This design was run with a modified .lib file in place of the original IHP SG13G2 PDK's. Gate delays, capacitances and power were changed (see the excerpt below), so these are not the results of the original IHP SG13G2. The PDK's .lef, .gds and wire RC files are unchanged.

**config.mk**
```make
export PLATFORM = ihp-sg13g2
export DESIGN_NAME = mode_switch_ctrl_flat
export DESIGN_NICKNAME = d
export VERILOG_FILES = /design/src/rtl/mode_switch_ctrl_if.sv /design/src/rtl/mode_switch_ctrl.sv /design/src/flat_wrapper.sv
export SDC_FILE = /design/constraint.sdc
export NUM_CORES = 1
export LEC_CHECK = 0
export BUFFER_PORTS_ARGS = -buffer_cell sg13g2_buf_4
export CAP_MARGIN = 40
export CORE_ASPECT_RATIO = 1.1
export CORE_MARGIN = 25
export CORE_UTILIZATION = 42
export DETAILED_ROUTE_END_ITERATION = 8
export HOLD_SLACK_MARGIN = 0.15
export LIB_FILES = /design/modified/sg13g2_stdcell_typ_1p20V_25C.lib
export PLACE_DENSITY = 0.77
export SLEW_MARGIN = 20
export SYNTH_ARGS = -nofsm -noshare
export SYNTH_HDL_FRONTEND = slang
export SYNTH_SLANG_ARGS = --single-unit
```
**constraint.sdc**
```tcl
create_clock -name clk -period 0.8 [get_ports clk]
set_input_delay 0.12 -clock clk [delete_from_list [all_inputs] [get_ports clk]]
set_output_delay 0.12 -clock clk [all_outputs]
set_load 0.01 [all_outputs]
```
**src/rtl/mode_switch_ctrl_if.sv**
```systemverilog
// Operand/opcode handshake bundle: per-source inputs towards the selector and
// the single registered operation towards the ALU.
interface mode_switch_ctrl_if #(
    parameter int DATA_W  = 8,
    parameter int OP_W    = 3,
    parameter int NUM_SRC = 2
);
    logic [NUM_SRC*DATA_W-1:0] src_a;
    logic [NUM_SRC*DATA_W-1:0] src_b;
    logic [NUM_SRC*OP_W-1:0]   src_opcode;
    logic [NUM_SRC-1:0]        src_valid;
    logic [NUM_SRC-1:0]        src_ready;
    logic [DATA_W-1:0]         sel_a;
    logic [DATA_W-1:0]         sel_b;
    logic [OP_W-1:0]           sel_opcode;
    logic                      sel_valid;
    logic                      sel_ready;

    modport master (
        input  src_a, src_b, src_opcode, src_valid, sel_ready,
        output src_ready, sel_a, sel_b, sel_opcode, sel_valid
    );

    modport slave (
        output src_a, src_b, src_opcode, src_valid, sel_ready,
        input  src_ready, sel_a, sel_b, sel_opcode, sel_valid
    );
endinterface

```
**src/rtl/mode_switch_ctrl.sv**
```systemverilog
// Source selector for the ALU front end: forwards one source through a single
// registered valid/ready stage and drains it before changing sources.
module mode_switch_ctrl #(
    parameter int DATA_W     = 8,
    parameter int OP_W       = 3,
    parameter int NUM_SRC    = 2,
    parameter int RESET_MODE = 0,
    parameter int SEL_W      = (NUM_SRC > 2) ? $clog2(NUM_SRC) : 1
) (
    input  logic                 clk,
    input  logic                 rst_n,
    mode_switch_ctrl_if.master   bus,
    input  logic [SEL_W-1:0]     mode_req,
    input  logic                 mode_req_valid,
    output logic [SEL_W-1:0]     active_mode,
    output logic                 switching,
    output logic                 req_err
);
    localparam logic [1:0] ST_RUN    = 2'd0;
    localparam logic [1:0] ST_DRAIN  = 2'd1;
    localparam logic [1:0] ST_SWITCH = 2'd2;

    logic [1:0]        state_q, state_d;
    logic [SEL_W-1:0]  active_q, active_d;
    logic [SEL_W-1:0]  target_q, target_d;
    logic [DATA_W-1:0] sel_a_q, sel_a_d;
    logic [DATA_W-1:0] sel_b_q, sel_b_d;
    logic [OP_W-1:0]   sel_op_q, sel_op_d;
    logic              sel_valid_q, sel_valid_d;
    logic              req_err_q, req_err_d;
    logic              switching_q, switching_d;

    logic               can_load;
    logic               in_run;
    logic               req_in_range;
    logic               transfer;
    logic [NUM_SRC-1:0] src_ready_w;

    always_comb begin
        can_load     = !sel_valid_q || bus.sel_ready;
        in_run       = (state_q == ST_RUN);
        req_in_range = (int'(mode_req) < NUM_SRC);
        transfer     = in_run && bus.src_valid[active_q] && can_load;
        for (int i = 0; i < NUM_SRC; i++) begin
            src_ready_w[i] = in_run && (int'(active_q) == i) && can_load;
        end
    end

    // Output stage: load on a transfer, otherwise empty once the ALU takes it.
    always_comb begin
        sel_a_d     = sel_a_q;
        sel_b_d     = sel_b_q;
        sel_op_d    = sel_op_q;
        sel_valid_d = sel_valid_q;
        if (transfer) begin
            sel_a_d     = bus.src_a[int'(active_q)*DATA_W +: DATA_W];
            sel_b_d     = bus.src_b[int'(active_q)*DATA_W +: DATA_W];
            sel_op_d    = bus.src_opcode[int'(active_q)*OP_W +: OP_W];
            sel_valid_d = 1'b1;
        end else if (bus.sel_ready) begin
            sel_valid_d = 1'b0;
        end
    end

    always_comb begin
        state_d   = state_q;
        active_d  = active_q;
        target_d  = target_q;
        req_err_d = mode_req_valid && ((state_q == ST_SWITCH) || !req_in_range);
        case (state_q)
            ST_RUN: begin
                if (mode_req_valid && req_in_range && (mode_req != active_q)) begin
                    target_d = mode_req;
                    state_d  = ST_DRAIN;
                end
            end
            ST_DRAIN: begin
                if (mode_req_valid && req_in_range) begin
                    target_d = mode_req;
                end
                // Drained once the held operation is gone or leaves this cycle.
                if (can_load) begin
                    state_d = ST_SWITCH;
                end
            end
            ST_SWITCH: begin
                active_d = target_q;
                state_d  = ST_RUN;
            end
            default: begin
                state_d = ST_RUN;
            end
        endcase
        switching_d = (state_d != ST_RUN);
    end

    always_ff @(posedge clk or negedge rst_n) begin
        if (!rst_n) begin
            state_q     <= ST_RUN;
            active_q    <= SEL_W'(RESET_MODE);
            target_q    <= SEL_W'(RESET_MODE);
            sel_a_q     <= '0;
            sel_b_q     <= '0;
            sel_op_q    <= '0;
            sel_valid_q <= 1'b0;
            req_err_q   <= 1'b0;
            switching_q <= 1'b0;
        end else begin
            state_q     <= state_d;
            active_q    <= active_d;
            target_q    <= target_d;
            sel_a_q     <= sel_a_d;
            sel_b_q     <= sel_b_d;
            sel_op_q    <= sel_op_d;
            sel_valid_q <= sel_valid_d;
            req_err_q   <= req_err_d;
            switching_q <= switching_d;
        end
    end

    assign bus.src_ready  = src_ready_w;
    assign bus.sel_a      = sel_a_q;
    assign bus.sel_b      = sel_b_q;
    assign bus.sel_opcode = sel_op_q;
    assign bus.sel_valid  = sel_valid_q;
    assign active_mode    = active_q;
    assign switching      = switching_q;
    assign req_err        = req_err_q;
endmodule
```
**src/flat_wrapper.sv**
```systemverilog
// flat-port wrapper written by rule: the top's interface ports become plain ports
module mode_switch_ctrl_flat 
#(
    parameter int DATA_W     = 8,
    parameter int OP_W       = 3,
    parameter int NUM_SRC    = 2,
    parameter int RESET_MODE = 0,
    parameter int SEL_W      = (NUM_SRC > 2) ? $clog2(NUM_SRC) : 1
)
  (clk, rst_n, mode_req, mode_req_valid, active_mode, switching, req_err, bus_src_a, bus_src_b, bus_src_opcode, bus_src_valid, bus_sel_ready, bus_src_ready, bus_sel_a, bus_sel_b, bus_sel_opcode, bus_sel_valid);
  mode_switch_ctrl_if #(.DATA_W(DATA_W), .OP_W(OP_W), .NUM_SRC(NUM_SRC)) bus_i ();
  input  logic clk;
  input  logic rst_n;
  input  logic [SEL_W-1:0] mode_req;
  input  logic mode_req_valid;
  output logic [SEL_W-1:0] active_mode;
  output logic switching;
  output logic req_err;
  input wire logic [$bits(bus_i.src_a)-1:0] bus_src_a;
  input wire logic [$bits(bus_i.src_b)-1:0] bus_src_b;
  input wire logic [$bits(bus_i.src_opcode)-1:0] bus_src_opcode;
  input wire logic [$bits(bus_i.src_valid)-1:0] bus_src_valid;
  input wire logic [$bits(bus_i.sel_ready)-1:0] bus_sel_ready;
  output wire logic [$bits(bus_i.src_ready)-1:0] bus_src_ready;
  output wire logic [$bits(bus_i.sel_a)-1:0] bus_sel_a;
  output wire logic [$bits(bus_i.sel_b)-1:0] bus_sel_b;
  output wire logic [$bits(bus_i.sel_opcode)-1:0] bus_sel_opcode;
  output wire logic [$bits(bus_i.sel_valid)-1:0] bus_sel_valid;
  assign bus_i.src_a = bus_src_a;
  assign bus_i.src_b = bus_src_b;
  assign bus_i.src_opcode = bus_src_opcode;
  assign bus_i.src_valid = bus_src_valid;
  assign bus_i.sel_ready = bus_sel_ready;
  assign bus_src_ready = bus_i.src_ready;
  assign bus_sel_a = bus_i.sel_a;
  assign bus_sel_b = bus_i.sel_b;
  assign bus_sel_opcode = bus_i.sel_opcode;
  assign bus_sel_valid = bus_i.sel_valid;
  mode_switch_ctrl #(.DATA_W(DATA_W), .OP_W(OP_W), .NUM_SRC(NUM_SRC), .RESET_MODE(RESET_MODE), .SEL_W(SEL_W)) u_core (.clk(clk), .rst_n(rst_n), .bus(bus_i), .mode_req(mode_req), .mode_req_valid(mode_req_valid), .active_mode(active_mode), .switching(switching), .req_err(req_err));
endmodule
```
**ihp-sg13g2_excerpts/config.mk**
```make
# Some lines of ihp-sg13g2/config.mk
# The design's config.mk overrides what is set with ?=.
export DONT_USE_CELLS += \
sg13g2_lgcp_1 \
sg13g2_sighold \
sg13g2_slgcp_1 \
sg13g2_dfrbp_2
export IO_PLACER_V ?= Metal2
export IO_PLACER_H ?= Metal3
export MIN_ROUTING_LAYER    ?= Metal2
export MAX_ROUTING_LAYER    ?= Metal5
```
**ihp-sg13g2_excerpts/tech.lef**
```lef
# Some lines of ihp-sg13g2/lef/sg13g2_tech.lef
LAYER Metal1
  TYPE ROUTING ;
  DIRECTION HORIZONTAL ;
  PITCH 0.42 ;
  WIDTH 0.16 ;
END Metal1
LAYER Metal2
  TYPE ROUTING ;
  DIRECTION VERTICAL ;
  PITCH 0.48 ;
  WIDTH 0.20 ;
END Metal2
LAYER Metal3
  TYPE ROUTING ;
  DIRECTION HORIZONTAL ;
  PITCH 0.42 ;
  WIDTH 0.20 ;
END Metal3
LAYER Metal4
  TYPE ROUTING ;
  DIRECTION VERTICAL ;
  PITCH 0.48 ;
  WIDTH 0.20 ;
END Metal4
LAYER Metal5
  TYPE ROUTING ;
  DIRECTION HORIZONTAL ;
  PITCH 0.42 ;
  WIDTH 0.20 ;
END Metal5
# Some lines of ihp-sg13g2/lef/sg13g2_stdcell.lef
SITE CoreSite
  CLASS CORE ;
  SIZE 0.48 BY 3.78 ;
END CoreSite
```
**ihp-sg13g2_excerpts/setRC.tcl**
```tcl
# Some lines of ihp-sg13g2/setRC.tcl
# Resistance in kohm and capacitance in pF, per um of wire. Final timing uses extracted values instead.
set_layer_rc -layer Metal2 -resistance 2.53519E-03 -capacitance 1.69121E-04
set_layer_rc -layer Metal3 -resistance 1.54329E-03 -capacitance 1.82832E-04
set_layer_rc -layer Metal4 -resistance 6.31424E-04 -capacitance 1.66454E-04
set_layer_rc -layer Metal5 -resistance 6.84051E-04 -capacitance 8.57431E-05
set_wire_rc -signal -resistance 2.07259E-03 -capacitance 1.73072E-04
set_wire_rc -clock -resistance 2.48603E-03 -capacitance 1.44812E-04
```
**ihp-sg13g2_excerpts/modified/cells.lib**
```liberty
/* modified .lib (not the original values) */
/* An excerpt, not the whole library; the values are the modified ones that the flow read. It holds,
   for a selection of cell families, the type with the most total area after synthesis of the first
   run. It also covers part of the worst setup path after synthesis of the first run. Some of that
   path's arcs have their delay table, with only the index points near the path's slews and loads.
   Where several tables fit an arc's edges, the slowest sets its delay; tables that set no delay on
   this path are left out. The other tables are samples, cut to their first index points. Other
   cells, attributes and tables are omitted. */
/* /design/modified/sg13g2_stdcell_typ_1p20V_25C.lib (modified) */
library (sg13g2_stdcell_typ_1p20V_25C) {
  delay_model : table_lookup;
  capacitive_load_unit (1,pf);
  leakage_power_unit : "1pW";
  time_unit : "1ns";
  voltage_unit : "1V";
  nom_voltage : 1.2;
  power_lut_template (POWER_7x7ds1) {
    variable_1 : input_transition_time;
    variable_2 : total_output_net_capacitance;
  }
  lu_table_template (TIMING_DELAY_7x7ds1) {
    variable_1 : input_net_transition;
    variable_2 : total_output_net_capacitance;
  }
  power_lut_template (passive_POWER_7x1ds1) {
    variable_1 : input_transition_time;
  }
  cell (sg13g2_a21oi_1) {
    area : 9.072;
    cell_leakage_power : 191.177;
    pin (Y) {
      direction : "output";
      function : "!((A1*A2)+B1)";
      timing () {
        related_pin : "A1";
        timing_sense : negative_unate;
        timing_type : combinational;
        cell_rise (TIMING_DELAY_7x7ds1) {
          index_1 ("0.0186, 0.0966, 0.174");
          index_2 ("0.001, 0.0234");
          values ( \
            "0.0300225, 0.11437", \
            "0.0464946, 0.135144", \
            "0.0555114, 0.152609" \
          );
        }
      }
    }
    pin (A1) {
      direction : "input";
      capacitance : 0.00301392;
    }
    pin (A2) {
      direction : "input";
      capacitance : 0.00304949;
    }
    pin (B1) {
      direction : "input";
      capacitance : 0.00287829;
    }
  }
  cell (sg13g2_and2_1) {
    area : 9.072;
    cell_leakage_power : 218.8;
    pin (X) {
      direction : "output";
      function : "(A*B)";
      timing () {
        related_pin : "A";
        timing_sense : positive_unate;
        timing_type : combinational;
        cell_rise (TIMING_DELAY_7x7ds1) {
          index_1 ("0.0186, 0.0966");
          index_2 ("0.001, 0.0234, 0.039");
          values ( \
            "0.0430934, 0.0878033, 0.11621", \
            "0.0640167, 0.109359, 0.137717" \
          );
        }
      }
    }
    pin (A) {
      direction : "input";
      capacitance : 0.00343246;
    }
    pin (B) {
      direction : "input";
      capacitance : 0.00342376;
    }
  }
  cell (sg13g2_buf_4) {
    area : 14.5152;
    cell_leakage_power : 624.105;
    pin (X) {
      direction : "output";
      function : "A";
      timing () {
        related_pin : "A";
        timing_sense : positive_unate;
        timing_type : combinational;
        cell_rise (TIMING_DELAY_7x7ds1) {
          index_1 ("0.0186, 0.0966");
          index_2 ("0.001, 0.0936");
          values ( \
            "0.0680282, 0.140613", \
            "0.10806, 0.18178" \
          );
        }
      }
      internal_power () {
        related_pin : "A";
        rise_power (POWER_7x7ds1) {
          index_1 ("0.0186, 0.0966");
          index_2 ("0.001, 0.0936, 0.156");
          values ( \
            "0.0111219, 0.0122199, 0.0123073", \
            "0.0109589, 0.0117247, 0.0119139" \
          );
        }
      }
    }
    pin (A) {
      direction : "input";
      capacitance : 0.00436854;
    }
  }
  cell (sg13g2_buf_8) {
    area : 23.5872;
    pin (X) {
      direction : "output";
      function : "A";
      timing () {
        related_pin : "A";
        timing_sense : positive_unate;
        timing_type : combinational;
        cell_rise (TIMING_DELAY_7x7ds1) {
          index_1 ("0.0186, 0.0966, 0.174");
          index_2 ("0.001, 0.1872");
          values ( \
            "0.0536356, 0.123563", \
            "0.0899314, 0.160987", \
            "0.113545, 0.186486" \
          );
        }
      }
    }
    pin (A) {
      direction : "input";
      capacitance : 0.0101076;
    }
  }
  cell (sg13g2_dfrbpq_1) {
    area : 48.9888;
    cell_leakage_power : 806.615;
    pin (Q) {
      direction : "output";
      function : "IQ";
      timing () {
        related_pin : "CLK";
        timing_sense : non_unate;
        timing_type : rising_edge;
        cell_rise (TIMING_DELAY_7x7ds1) {
          index_1 ("0.0186, 0.0966");
          index_2 ("0.001, 0.0234");
          values ( \
            "0.117234, 0.166167", \
            "0.145412, 0.194776" \
          );
        }
      }
    }
    pin (CLK) {
      direction : "input";
      capacitance : 0.0034621;
      internal_power () {
        rise_power (passive_POWER_7x1ds1) {
          index_1 ("0.0186, 0.0966, 0.174");
          values ( \
            "0.00983165, 0.00948784, 0.00951134" \
          );
        }
      }
    }
    pin (D) {
      direction : "input";
      capacitance : 0.00177452;
    }
    pin (RESET_B) {
      direction : "input";
      capacitance : 0.00635832;
    }
    ff (IQ,IQN) {
      clear : "RESET_B'";
      clocked_on : "CLK";
      next_state : "D";
    }
  }
  cell (sg13g2_inv_1) {
    area : 5.4432;
    cell_leakage_power : 81.2741;
    pin (Y) {
      direction : "output";
      function : "!(A)";
      timing () {
        related_pin : "A";
        timing_sense : negative_unate;
        timing_type : combinational;
        cell_rise (TIMING_DELAY_7x7ds1) {
          index_1 ("0.0186, 0.0966, 0.174");
          index_2 ("0.001, 0.0234, 0.039");
          values ( \
            "0.0146009, 0.0602768, 0.0909773", \
            "0.0282817, 0.0904391, 0.122363", \
            "0.0351161, 0.114331, 0.149978" \
          );
        }
      }
    }
    pin (A) {
      direction : "input";
      capacitance : 0.00378503;
    }
  }
  cell (sg13g2_mux2_1) {
    area : 18.144;
    cell_leakage_power : 605.994;
    pin (X) {
      direction : "output";
      function : "(!S*A0)+(S*A1)";
      timing () {
        related_pin : "S";
        timing_sense : negative_unate;
        timing_type : combinational;
        when : "(A0 * !A1)";
        cell_fall (TIMING_DELAY_7x7ds1) {
          index_1 ("0.0186, 0.0966");
          index_2 ("0.001, 0.0234");
          values ( \
            "0.133063, 0.196497", \
            "0.165112, 0.228477" \
          );
        }
      }
      internal_power () {
        related_pin : "S";
        rise_power (POWER_7x7ds1) {
          index_1 ("0.0186, 0.0966");
          index_2 ("0.001, 0.0234");
          values ( \
            "0.00707988, 0.00737675", \
            "0.00700864, 0.00729045" \
          );
        }
      }
    }
    pin (A0) {
      direction : "input";
      capacitance : 0.00316983;
    }
    pin (A1) {
      direction : "input";
      capacitance : 0.00328846;
    }
    pin (S) {
      direction : "input";
      capacitance : 0.00575735;
    }
  }
  cell (sg13g2_nand2b_1) {
    area : 9.072;
    cell_leakage_power : 270.098;
    pin (Y) {
      direction : "output";
      function : "!(!A_N*B)";
    }
    pin (A_N) {
      direction : "input";
      capacitance : 0.00219734;
    }
    pin (B) {
      direction : "input";
      capacitance : 0.00296486;
    }
  }
  cell (sg13g2_nand3_1) {
    area : 9.072;
    pin (Y) {
      direction : "output";
      function : "!(A*B*C)";
      timing () {
        related_pin : "C";
        timing_sense : negative_unate;
        timing_type : combinational;
        cell_rise (TIMING_DELAY_7x7ds1) {
          index_1 ("0.0186, 0.0966");
          index_2 ("0.001, 0.0234");
          values ( \
            "0.0213429, 0.065208", \
            "0.0419924, 0.0949226" \
          );
        }
      }
    }
    pin (A) {
      direction : "input";
      capacitance : 0.00282217;
    }
    pin (B) {
      direction : "input";
      capacitance : 0.0029493;
    }
    pin (C) {
      direction : "input";
      capacitance : 0.00291959;
    }
  }
  cell (sg13g2_nor2_1) {
    area : 7.2576;
    cell_leakage_power : 158.384;
    pin (Y) {
      direction : "output";
      function : "!(A+B)";
      timing () {
        related_pin : "A";
        timing_sense : negative_unate;
        timing_type : combinational;
        cell_rise (TIMING_DELAY_7x7ds1) {
          index_1 ("0.0186, 0.0966, 0.174");
          index_2 ("0.001, 0.0234");
          values ( \
            "0.0377531, 0.155625", \
            "0.0590495, 0.183636", \
            "0.0706212, 0.208076" \
          );
        }
      }
    }
    pin (A) {
      direction : "input";
      capacitance : 0.0035576;
    }
    pin (B) {
      direction : "input";
      capacitance : 0.0034153;
    }
  }
  cell (sg13g2_o21ai_1) {
    area : 9.072;
    cell_leakage_power : 167.165;
    pin (Y) {
      direction : "output";
      function : "!((A1+A2)*B1)";
      timing () {
        related_pin : "A1";
        timing_sense : negative_unate;
        timing_type : combinational;
        cell_rise (TIMING_DELAY_7x7ds1) {
          index_1 ("0.0186, 0.0966");
          index_2 ("0.001, 0.0234");
          values ( \
            "0.0675099, 0.225863", \
            "0.0963018, 0.258592" \
          );
        }
      }
    }
    pin (A1) {
      direction : "input";
      capacitance : 0.00407958;
    }
    pin (A2) {
      direction : "input";
      capacitance : 0.00404213;
    }
    pin (B1) {
      direction : "input";
      capacitance : 0.00388365;
    }
  }
  cell (sg13g2_xor2_1) {
    area : 14.5152;
    cell_leakage_power : 328.974;
    pin (X) {
      direction : "output";
      function : "(A^B)";
      timing () {
        related_pin : "A";
        timing_sense : non_unate;
        timing_type : combinational;
        cell_rise (TIMING_DELAY_7x7ds1) {
          index_1 ("0.0186, 0.0966");
          index_2 ("0.001, 0.0234, 0.039");
          values ( \
            "0.0364102, 0.118214, 0.17424", \
            "0.0541506, 0.138736, 0.194945" \
          );
        }
      }
    }
    pin (A) {
      direction : "input";
      capacitance : 0.00568782;
    }
    pin (B) {
      direction : "input";
      capacitance : 0.00508425;
    }
  }
}
```
The following results are with the modified .lib, not the original.
== Cells and area after synthesis of the first run, for the excerpt's cell types ==
Instances and area
  dfrbpq_1: count 26, area of all instances 1273.7 µm²
  mux2_1: count 40, area of all instances 725.8 µm²
  buf_4: count 2, area of all instances 29.0 µm²
  nor2_1: count 4, area of all instances 29.0 µm²
  nand2b_1: count 3, area of all instances 27.2 µm²
  buf_8: count 1, area of all instances 23.6 µm²
  a21oi_1: count 2, area of all instances 18.1 µm²
  and2_1: count 2, area of all instances 18.1 µm²
  o21ai_1: count 2, area of all instances 18.1 µm²
  xor2_1: count 1, area of all instances 14.5 µm²
  nand3_1: count 1, area of all instances 9.1 µm²
  inv_1: count 1, area of all instances 5.4 µm²
  types not in the excerpt (5): count 9, area of all instances 81.6 µm²
  total: count 94, area of all instances 2273.4 µm²

== Cell delays on the worst setup path before layout of the first run ==
Ideal clock, no wire load.
Start of the path
  kind: flip-flop to flip-flop
  clock arrival at the launching flip-flop: 0.0000 ns
Arc by arc
  dfrbpq_1: pins CLK->Q, transitions rise->rise, input transition 0.0000 ns, output load 0.0203 pF, cell delay 0.1525 ns, arrival at the output 0.1525 ns
  buf_8: pins A->X, transitions rise->rise, input transition 0.0684 ns, output load 0.0412 pF, cell delay 0.0920 ns, arrival at the output 0.2446 ns
  mux2_1: pins S->X, transitions rise->fall, input transition 0.0344 ns, output load 0.0028 pF, cell delay 0.1446 ns, arrival at the output 0.3892 ns
  nand3_1: pins C->Y, transitions fall->rise, input transition 0.0328 ns, output load 0.0091 pF, cell delay 0.0416 ns, arrival at the output 0.4308 ns
  buf_4: pins A->X, transitions rise->rise, input transition 0.0400 ns, output load 0.0581 pF, cell delay 0.1240 ns, arrival at the output 0.5548 ns
  mux2_1: pins S->X, transitions rise->fall, input transition 0.0708 ns, output load 0.0018 pF, cell delay 0.1567 ns, arrival at the output 0.7115 ns
At the end point
  data arrival time: 0.7115 ns
  required time: 0.7088 ns
  slack: -0.0028 ns

The following results are with the modified .lib, not the original.
==> results of run 1 <==
stage by stage:
stage | total power, W | area (µm²) | std cells
6_report | 0.00541 | 3630 | 185
5_1_grt | 0.00575 | 3630 | 185
4_1_cts | 0.00527 | 3500 | 183
3_5_place_dp | 0.00478 | 3360 | 174
3_3_place_gp | 0.00471 | 3360 | 174
2_1_floorplan | 0.00378 | 2270 | 94
routing by layer:
metal,vias up,global-route usage (%),part of all wire [%]
Metal3,3,8.89,49
Metal5,-,0,0
Metal2,419,12.0,51
Metal1,533,-,-
Metal4,0,0,0.30
worst paths after layout:
check	from	end	slack (ns)	depth (start not counted)
hold / removal	bus_sel_ready	u_core.bus.sel_valid$_DFFE_PN0P_	0.18	4
min in group asynchronous	rst_n	u_core.target_q$_DFFE_PN0P_	0.46	2
hold reg to reg	u_core.target_q$_DFFE_PN0P_	u_core.target_q$_DFFE_PN0P_	0.26	2
setup reg to reg	u_core.active_mode$_DFFE_PN0P_	u_core.bus.sel_a[7]$_DFFE_PN0P_	0.02	5
max in group asynchronous	rst_n	u_core.bus.sel_a[3]$_DFFE_PN0P_	0.12	3
setup / recovery	u_core.state_q[0]$_DFF_PN0_	bus_src_ready[0]	0.01	5
synth_stat cells, drive strengths merged, types with 2 or more instances:
cell | number | area share, %
a21oi | 2 | 0.80
and2 | 2 | 0.80
buf | 5 | 3.1
dfrbpq | 26 | 56
mux2 | 40 | 32
nand2 | 2 | 0.64
nand2b | 3 | 1.2
nor2 | 4 | 1.3
nor2b | 3 | 1.2
o21ai | 2 | 0.80
area by class of cell:
cell class	count	area (µm²)	share of cell area, %
timing repair buffer	89	1330	36.6
sequential	26	1280	35.2
multi-input combinational	62	934	25.8
clock buffer	5	72.6	2.00
clock inverter	2	10.9	0.300
inverter	1	5.44	0.150
flip-flops by register name, indices dropped and copies added, names as in the netlist:
signal                 flops
u_core.bus.sel_a           8
u_core.bus.sel_b           8
u_core.bus.sel_opcode      3
u_core.state_q             2
u_core.active_mode         1
u_core.bus.sel_valid       1
u_core.req_err             1
u_core.switching           1
u_core.target_q            1
kinds of logic after synthesis:
family / Yosys count
xor gates and xnor gates: 1
buffers and inverters: 6
and+or+nand+nor: 17
DFF: 26
muxes: 40
AOI/OAI and AO/OA: 4
worst register-to-register path: stages (launching register included):
cell,delay (ns)
sg13g2_dfrbpq_2,0.16
sg13g2_mux2_1,0.16
sg13g2_nand3_1,0.04
sg13g2_buf_2,0.10
sg13g2_buf_16,0.08
sg13g2_mux2_1,0.15
report_power, final:
part	internal (W)	switching (W)	total, W
logic	0.00133	0.00101	0.00234
clock network	0.000151	0.000313	0.000464
registers	0.00236	0.000253	0.00261
timing repair:
item / CTS / global route
hold buffers: 3 / 0
setup buffers: 0 / 3
pin swaps: 0 / 1
endpoints found under the hold margin: 9 / 0
endpoints found under the setup margin: 19 / 21
gates resized for setup: 3 / 13
==> report_table.html, run 1 <==
<table>
<tr><th>Metric</th><th>Value</th></tr>
<tr><th colspan="2">STA</th></tr>
<tr><td>Number of max-fanout violations in the final report</td><td>0</td></tr>
<tr><td>Setup clock skew after layout</td><td>0.00516 ns</td></tr>
<tr><td>Period utilization</td><td>98.6%</td></tr>
<tr><td>Final setup margin</td><td>0.0115 ns</td></tr>
<tr><td>Number of failing hold endpoints at the final stage</td><td>0</td></tr>
<tr><td>Worst hold margin</td><td>0.176 ns</td></tr>
<tr><td>Relative slew slack</td><td>93.6%</td></tr>
<tr><td>Timing-limited maximum frequency</td><td>1.27 GHz</td></tr>
<tr><td>Transition time of the tightest slew-check pin</td><td>0.160 ns</td></tr>
<tr><td>Aggregate negative setup slack</td><td>0 ns</td></tr>
<tr><td>Period minus WS final</td><td>0.788 ns</td></tr>
<tr><td>Final number of max-transition violations</td><td>0</td></tr>
<tr><td>Final setup viols</td><td>0</td></tr>
<tr><td>Setup repair after global routing missed its margin</td><td>yes</td></tr>
<tr><th colspan="2">Yosys</th></tr>
<tr><td>Multiplexer share of the synthesized area</td><td>31.9%</td></tr>
<tr><td>Synth Register Bits</td><td>26</td></tr>
<tr><td>Synthesized area</td><td>2270 µm²</td></tr>
<tr><td>Synthesized netlist net count</td><td>139</td></tr>
<tr><td>Yosys Warn Count</td><td>1</td></tr>
<tr><td>Leading register cell type out of synthesis</td><td>sg13g2_dfrbpq_1</td></tr>
<tr><td>Cells after synthesis</td><td>94</td></tr>
<tr><td>Simple-Gate Fraction of Synth Area</td><td>6.46%</td></tr>
<tr><td>Syn_area_per_cell</td><td>24.2 µm²</td></tr>
<tr><td>Compound-gate portion of the synthesized area</td><td>1.60%</td></tr>
<tr><td>Yosys cell types</td><td>17</td></tr>
<tr><td>Portion of the post-synthesis area used by sequential elements</td><td>56.0%</td></tr>
<tr><td>Main combinational cell family by area after synthesis</td><td>multiplexers</td></tr>
<tr><td>Post-synthesis xor/xnor area fraction</td><td>0.638%</td></tr>
<tr><th colspan="2">Finish</th></tr>
<tr><td>Most common cell after layout, fill and taps aside</td><td>sg13g2_buf_4</td></tr>
<tr><td>Layout cell share with drive strength beyond 1</td><td>49.2%</td></tr>
<tr><td>Area grow syn2layout</td><td>59.5%</td></tr>
<tr><td>Number of antenna diodes</td><td>0</td></tr>
<tr><td>Nets</td><td>230</td></tr>
<tr><td>Leading cell types in the layout, fill and taps excluded</td><td>sg13g2_buf_4, sg13g2_mux2_1, sg13g2_dfrbpq_1</td></tr>
<tr><td>Number of filler cells placed in the layout</td><td>238</td></tr>
<tr><td>Post-layout utilization of the core</td><td>68.9%</td></tr>
<tr><th colspan="2">Drt</th></tr>
<tr><td>Routed Wire Length</td><td>5.63 mm</td></tr>
<tr><td>Final routed DRC violation total</td><td>0</td></tr>
<tr><td>Metal4 routed wirelength</td><td>17 µm</td></tr>
<tr><td>Total vias in the final route</td><td>955</td></tr>
<tr><td>First-pass iteration count of the detailed router</td><td>4</td></tr>
<tr><td>Detailed-routing wirelength on Metal2</td><td>2.85 mm</td></tr>
<tr><td>Wire length per cell</td><td>30.4 µm</td></tr>
<tr><td>Amount of wire on Metal3 after detailed routing</td><td>2.76 mm</td></tr>
<tr><td>Antenna-violating nets left</td><td>0</td></tr>
<tr><td>Via-per-instance ratio</td><td>5.16</td></tr>
<tr><td>Detailed router's first-iteration violation count</td><td>47</td></tr>
<tr><th colspan="2">Pwr</th></tr>
<tr><td>Power density over the cells</td><td>1490 nW/µm²</td></tr>
<tr><td>Worst vdd rail ir drop</td><td>6.44 mV</td></tr>
<tr><td>Leakage power figure</td><td>324 nW</td></tr>
<tr><th colspan="2">Clock tree</th></tr>
<tr><td>Number of buffers between clock root and the deepest sink</td><td>2</td></tr>
<tr><td>Worst-path clk slew</td><td>0.05 ns</td></tr>
<tr><td>Clock buffers created by TritonCTS</td><td>5</td></tr>
<tr><td>Clk Latency, worst-skew pair</td><td>0.20 ns</td></tr>
<tr><td>Htree depth</td><td>2</td></tr>
<tr><td>Clock tree from TritonCTS</td><td>built</td></tr>
<tr><td>TritonCTS Sinks</td><td>26</td></tr>
<tr><td>Clock root buffer master</td><td>sg13g2_buf_4</td></tr>
<tr><th colspan="2">Die</th></tr>
<tr><td>Top-level I/O count</td><td>70</td></tr>
<tr><td>Well-tap cell count</td><td>0</td></tr>
<tr><td>Area of the die</td><td>15300 µm²</td></tr>
<tr><td>Horizontal extent of the die</td><td>120 µm</td></tr>
<tr><td>Die Y-Extent</td><td>127 µm</td></tr>
<tr><td>Cell Rows</td><td>20</td></tr>
<tr><td>Core outline area</td><td>5260 µm²</td></tr>
<tr><td>Starting utilization of the core area</td><td>43.2%</td></tr>
<tr><th colspan="2">Worst setup path</th></tr>
<tr><td>Series of cell instances along the critical path</td><td>nor2_2, buf_2, nand2_2, nor2_2, buf_8</td></tr>
<tr><td>Arr. time, crit path</td><td>0.67 ns</td></tr>
<tr><td>Count of buffering cells on the critical path with inverters included</td><td>2</td></tr>
<tr><td>Family with the most delay on the worst path</td><td>simple AND/OR/NAND/NOR gates</td></tr>
<tr><td>Cell type with the highest occurrence count on the critical path</td><td>sg13g2_nor2_2</td></tr>
<tr><td>CP max stage delay</td><td>0.15 ns</td></tr>
<tr><td>Crit-path max FO</td><td>2</td></tr>
<tr><td>Cell with the largest stage delay on the worst path</td><td>sg13g2_dfrbpq_2</td></tr>
<tr><td>Path type of the worst setup path</td><td>flip-flop to output port</td></tr>
<tr><td>Worst endpoint required time</td><td>0.68 ns</td></tr>
<tr><td>Type of origin of the critical path</td><td>flip-flop</td></tr>
<tr><td>Setup crit end kind</td><td>output port</td></tr>
<tr><th colspan="2">Global route</th></tr>
<tr><td>Global-route usage over all layers</td><td>5.14%</td></tr>
<tr><td>Antenna violations before repair</td><td>0</td></tr>
<tr><td>First-pass GRT wire length</td><td>8.19 mm</td></tr>
<tr><td>Pin count of the biggest net entering global routing</td><td>9</td></tr>
<tr><td>Vias in the first global route</td><td>1101</td></tr>
<tr><td>Gr ovfl total</td><td>0</td></tr>
<tr><th colspan="2">Min path</th></tr>
<tr><td>Tightest Hold Check Type</td><td>input port to flip-flop</td></tr>
<tr><th colspan="2">Outcome</th></tr>
<tr><td>Status</td><td>completed</td></tr>
<tr><th colspan="2">Placement</th></tr>
<tr><td>Final weighted congestion of routability-driven global placement</td><td>0.575</td></tr>
<tr><td>Post-detailed-placement half-perimeter wirelength</td><td>4.79 mm</td></tr>
<tr><td>Port Buf Inserts</td><td>69</td></tr>
<tr><td>DP Worst Slack</td><td>-0.0154 ns</td></tr>
<tr><th colspan="2">Job</th></tr>
<tr><td>Max cap viols</td><td>0</td></tr>
</table>
No activity file was read; power rests on OpenSTA's default activity.
==> inputs of run 2 (changes only) <==
==> constraint.sdc (replaced) <==
create_clock -name clk -period 0.8 [get_ports clk]
set_input_delay 0.04 -clock clk [delete_from_list [all_inputs] [get_ports clk]]
set_output_delay 0.04 -clock clk [all_outputs]
set_load 0.01 [all_outputs]
The following results are with the modified .lib, not the original.
==> run 2 against run 1 <==
Effect of this change: combinational power grew 6%; cell count up 23%; fmax is 2.6% higher; largest power group unchanged; clock power shrank 1%; clock-buffer cell count stayed put; sequential share of layout area decreased by 5.3 points; die area unchanged; first-iteration DRC count shrank 6.4%; hold slack got worse by 0.025 ns; via count rose by 19%; critical path type is now flip-flop to flip-flop.
==> report_table.html, run 2 (same netlist as run 1, synthesis figures left out) <==
<table>
<tr><th>Metric</th><th>Value</th></tr>
<tr><th colspan="2">Outcome</th></tr>
<tr><td>Status</td><td>completed</td></tr>
<tr><th colspan="2">Worst setup path</th></tr>
<tr><td>Cell with the largest stage delay on the worst path</td><td>sg13g2_mux2_1</td></tr>
<tr><td>Type of origin of the critical path</td><td>flip-flop</td></tr>
<tr><td>Series of cell instances along the critical path</td><td>buf_8, buf_1, mux2_1, mux2_1</td></tr>
<tr><td>Worst endpoint required time</td><td>0.91 ns</td></tr>
<tr><td>Setup slack on the worst flop-to-flop path</td><td>0.03 ns</td></tr>
<tr><td>CP max stage delay</td><td>0.19 ns</td></tr>
<tr><td>Crit-path max FO</td><td>5</td></tr>
<tr><td>Path type of the worst setup path</td><td>flip-flop to flip-flop</td></tr>
<tr><td>Cell type with the highest occurrence count on the critical path</td><td>sg13g2_mux2_1</td></tr>
<tr><td>Setup crit end kind</td><td>flip-flop</td></tr>
<tr><td>Arr. time, crit path</td><td>0.88 ns</td></tr>
<tr><th colspan="2">STA</th></tr>
<tr><td>Period minus WS final</td><td>0.768 ns</td></tr>
<tr><td>Setup repair after global routing missed its margin</td><td>yes</td></tr>
<tr><td>Relative slew slack</td><td>94.7%</td></tr>
<tr><td>Final number of max-transition violations</td><td>0</td></tr>
<tr><td>Period utilization</td><td>96.0%</td></tr>
<tr><td>Setup clock skew after layout</td><td>0.00217 ns</td></tr>
<tr><td>Final setup margin</td><td>0.0317 ns</td></tr>
<tr><td>Worst hold margin</td><td>0.152 ns</td></tr>
<tr><td>Final setup viols</td><td>0</td></tr>
<tr><td>Transition time of the tightest slew-check pin</td><td>0.134 ns</td></tr>
<tr><td>Aggregate negative setup slack</td><td>0 ns</td></tr>
<tr><td>Number of max-fanout violations in the final report</td><td>0</td></tr>
<tr><td>Timing-limited maximum frequency</td><td>1.30 GHz</td></tr>
<tr><td>Number of failing hold endpoints at the final stage</td><td>0</td></tr>
<tr><th colspan="2">Drt</th></tr>
<tr><td>Via-per-instance ratio</td><td>5.00</td></tr>
<tr><td>Detailed router's first-iteration violation count</td><td>44</td></tr>
<tr><td>Routed Wire Length</td><td>6.66 mm</td></tr>
<tr><td>First-pass iteration count of the detailed router</td><td>4</td></tr>
<tr><td>Total vias in the final route</td><td>1140</td></tr>
<tr><td>Antenna-violating nets left</td><td>0</td></tr>
<tr><td>Final routed DRC violation total</td><td>0</td></tr>
<tr><td>Wire length per cell</td><td>29.2 µm</td></tr>
<tr><th colspan="2">Finish</th></tr>
<tr><td>Layout cell share with drive strength beyond 1</td><td>39.0%</td></tr>
<tr><td>Most common cell after layout, fill and taps aside</td><td>sg13g2_buf_4</td></tr>
<tr><td>Leading cell types in the layout, fill and taps excluded</td><td>sg13g2_buf_4, sg13g2_dlygate4sd3_1, sg13g2_mux2_1</td></tr>
<tr><td>Nets</td><td>273</td></tr>
<tr><td>Area grow syn2layout</td><td>88.1%</td></tr>
<tr><td>Summed area of non-filler cells in the final layout</td><td>4280 µm²</td></tr>
<tr><td>Number of antenna diodes</td><td>0</td></tr>
<tr><th colspan="2">Min path</th></tr>
<tr><td>Tightest Hold Check Type</td><td>input port to flip-flop</td></tr>
<tr><th colspan="2">Clock tree</th></tr>
<tr><td>Htree depth</td><td>2</td></tr>
<tr><td>Clock buffers created by TritonCTS</td><td>5</td></tr>
<tr><td>Clock tree from TritonCTS</td><td>built</td></tr>
<tr><td>Clock root buffer master</td><td>sg13g2_buf_4</td></tr>
<tr><td>TritonCTS Sinks</td><td>26</td></tr>
<tr><td>Clk Latency, worst-skew pair</td><td>0.19 ns</td></tr>
<tr><td>Worst-path clk slew</td><td>0.05 ns</td></tr>
<tr><td>Number of buffers between clock root and the deepest sink</td><td>2</td></tr>
<tr><th colspan="2">Pwr</th></tr>
<tr><td>Power density over the cells</td><td>1300 nW/µm²</td></tr>
<tr><td>Worst vdd rail ir drop</td><td>16.3 mV</td></tr>
<tr><td>Leakage power figure</td><td>258 nW</td></tr>
<tr><th colspan="2">Die</th></tr>
<tr><td>Well-tap cell count</td><td>0</td></tr>
<tr><td>Area of the die</td><td>15300 µm²</td></tr>
<tr><td>Starting utilization of the core area</td><td>43.2%</td></tr>
<tr><td>Die Y-Extent</td><td>127 µm</td></tr>
<tr><td>Horizontal extent of the die</td><td>120 µm</td></tr>
<tr><td>Cell Rows</td><td>20</td></tr>
<tr><td>Top-level I/O count</td><td>70</td></tr>
<tr><td>Core outline area</td><td>5260 µm²</td></tr>
<tr><th colspan="2">Global route</th></tr>
<tr><td>First-pass GRT wire length</td><td>9.63 mm</td></tr>
<tr><td>Gr ovfl total</td><td>0</td></tr>
<tr><td>Antenna violations before repair</td><td>0</td></tr>
<tr><td>Pin count of the biggest net entering global routing</td><td>9</td></tr>
<tr><td>Vias in the first global route</td><td>1271</td></tr>
<tr><td>Global-route usage over all layers</td><td>6.16%</td></tr>
<tr><th colspan="2">Placement</th></tr>
<tr><td>Post-detailed-placement half-perimeter wirelength</td><td>4.94 mm</td></tr>
<tr><td>DP Worst Slack</td><td>0.000608 ns</td></tr>
<tr><td>Port Buf Inserts</td><td>69</td></tr>
<tr><td>Cell area after placement</td><td>3390 µm²</td></tr>
<tr><td>Final weighted congestion of routability-driven global placement</td><td>0.576</td></tr>
<tr><th colspan="2">Job</th></tr>
<tr><td>Max cap viols</td><td>0</td></tr>
</table>
[run 2: timing repair]
| item | in CTS | in global routing |
|---|---|---|
| gates resized for setup | 2 | 9 |
| setup endpoints to repair | 18 | 22 |
| endpoints found under the hold margin | 27 | 0 |
| setup buffers | 3 | 3 |
| hold buffers | 42 | 0 |
| pin swaps | 0 | 1 |
[run 2: report_power, final]
part	internal [W]	switching (W)
Clock	0.000151	0.000308
Combinational	0.00139	0.00108
Sequential	0.00236	0.000260
[run 2: cell type report]
cell class	count	area, µm²
timing repair buffer	132	1980
sequential	26	1280
fill	161	985
multi-input combinational	62	927
clock buffer	5	72.6
clock inverter	2	10.9
inverter	1	5.44
[run 2: final timing paths]
path                                                startpoint                               to  cells after the start
worst max-delay path            u_core.active_mode$_DFFE_PN0P_  u_core.bus.sel_b[5]$_DFFE_PN0P_                      4
worst min-delay path                             bus_sel_ready      u_core.state_q[0]$_DFF_PN0_                      5
worst max register to register  u_core.active_mode$_DFFE_PN0P_  u_core.bus.sel_b[5]$_DFFE_PN0P_                      4
worst min register to register     u_core.target_q$_DFFE_PN0P_      u_core.target_q$_DFFE_PN0P_                      2
max in group asynchronous                                rst_n  u_core.bus.sel_a[0]$_DFFE_PN0P_                      3
min in group asynchronous                                rst_n   u_core.active_mode$_DFFE_PN0P_                      2
[run 2: critical path, delay by kind of cell, from the launching register on]
family,cells,cell delay [ns]
DFF,1,0.16
buffers and inverters,2,0.22
muxes,2,0.30
[run 2: metal layers]
layer	up-vias	global-route usage, %	routed length [µm]
Metal1	621	-	-
Metal2	499	15.4	3650
Metal3	20	9.77	2940
Metal4	0	0.0934	77
Metal5	-	0	0
[run 2: stage by stage]
| step | utilization (%) | power (W) | instances |
|---|---|---|---|
| finish | 81.3 | 0.00555 | 228 |
| global route | 81.3 | 0.00587 | 228 |
| CTS | 79.5 | 0.00543 | 225 |
| detailed placement | 64.4 | 0.00483 | 173 |
| global placement | 64.4 | 0.00476 | 173 |
| floorplan | - | 0.00378 | 94 |
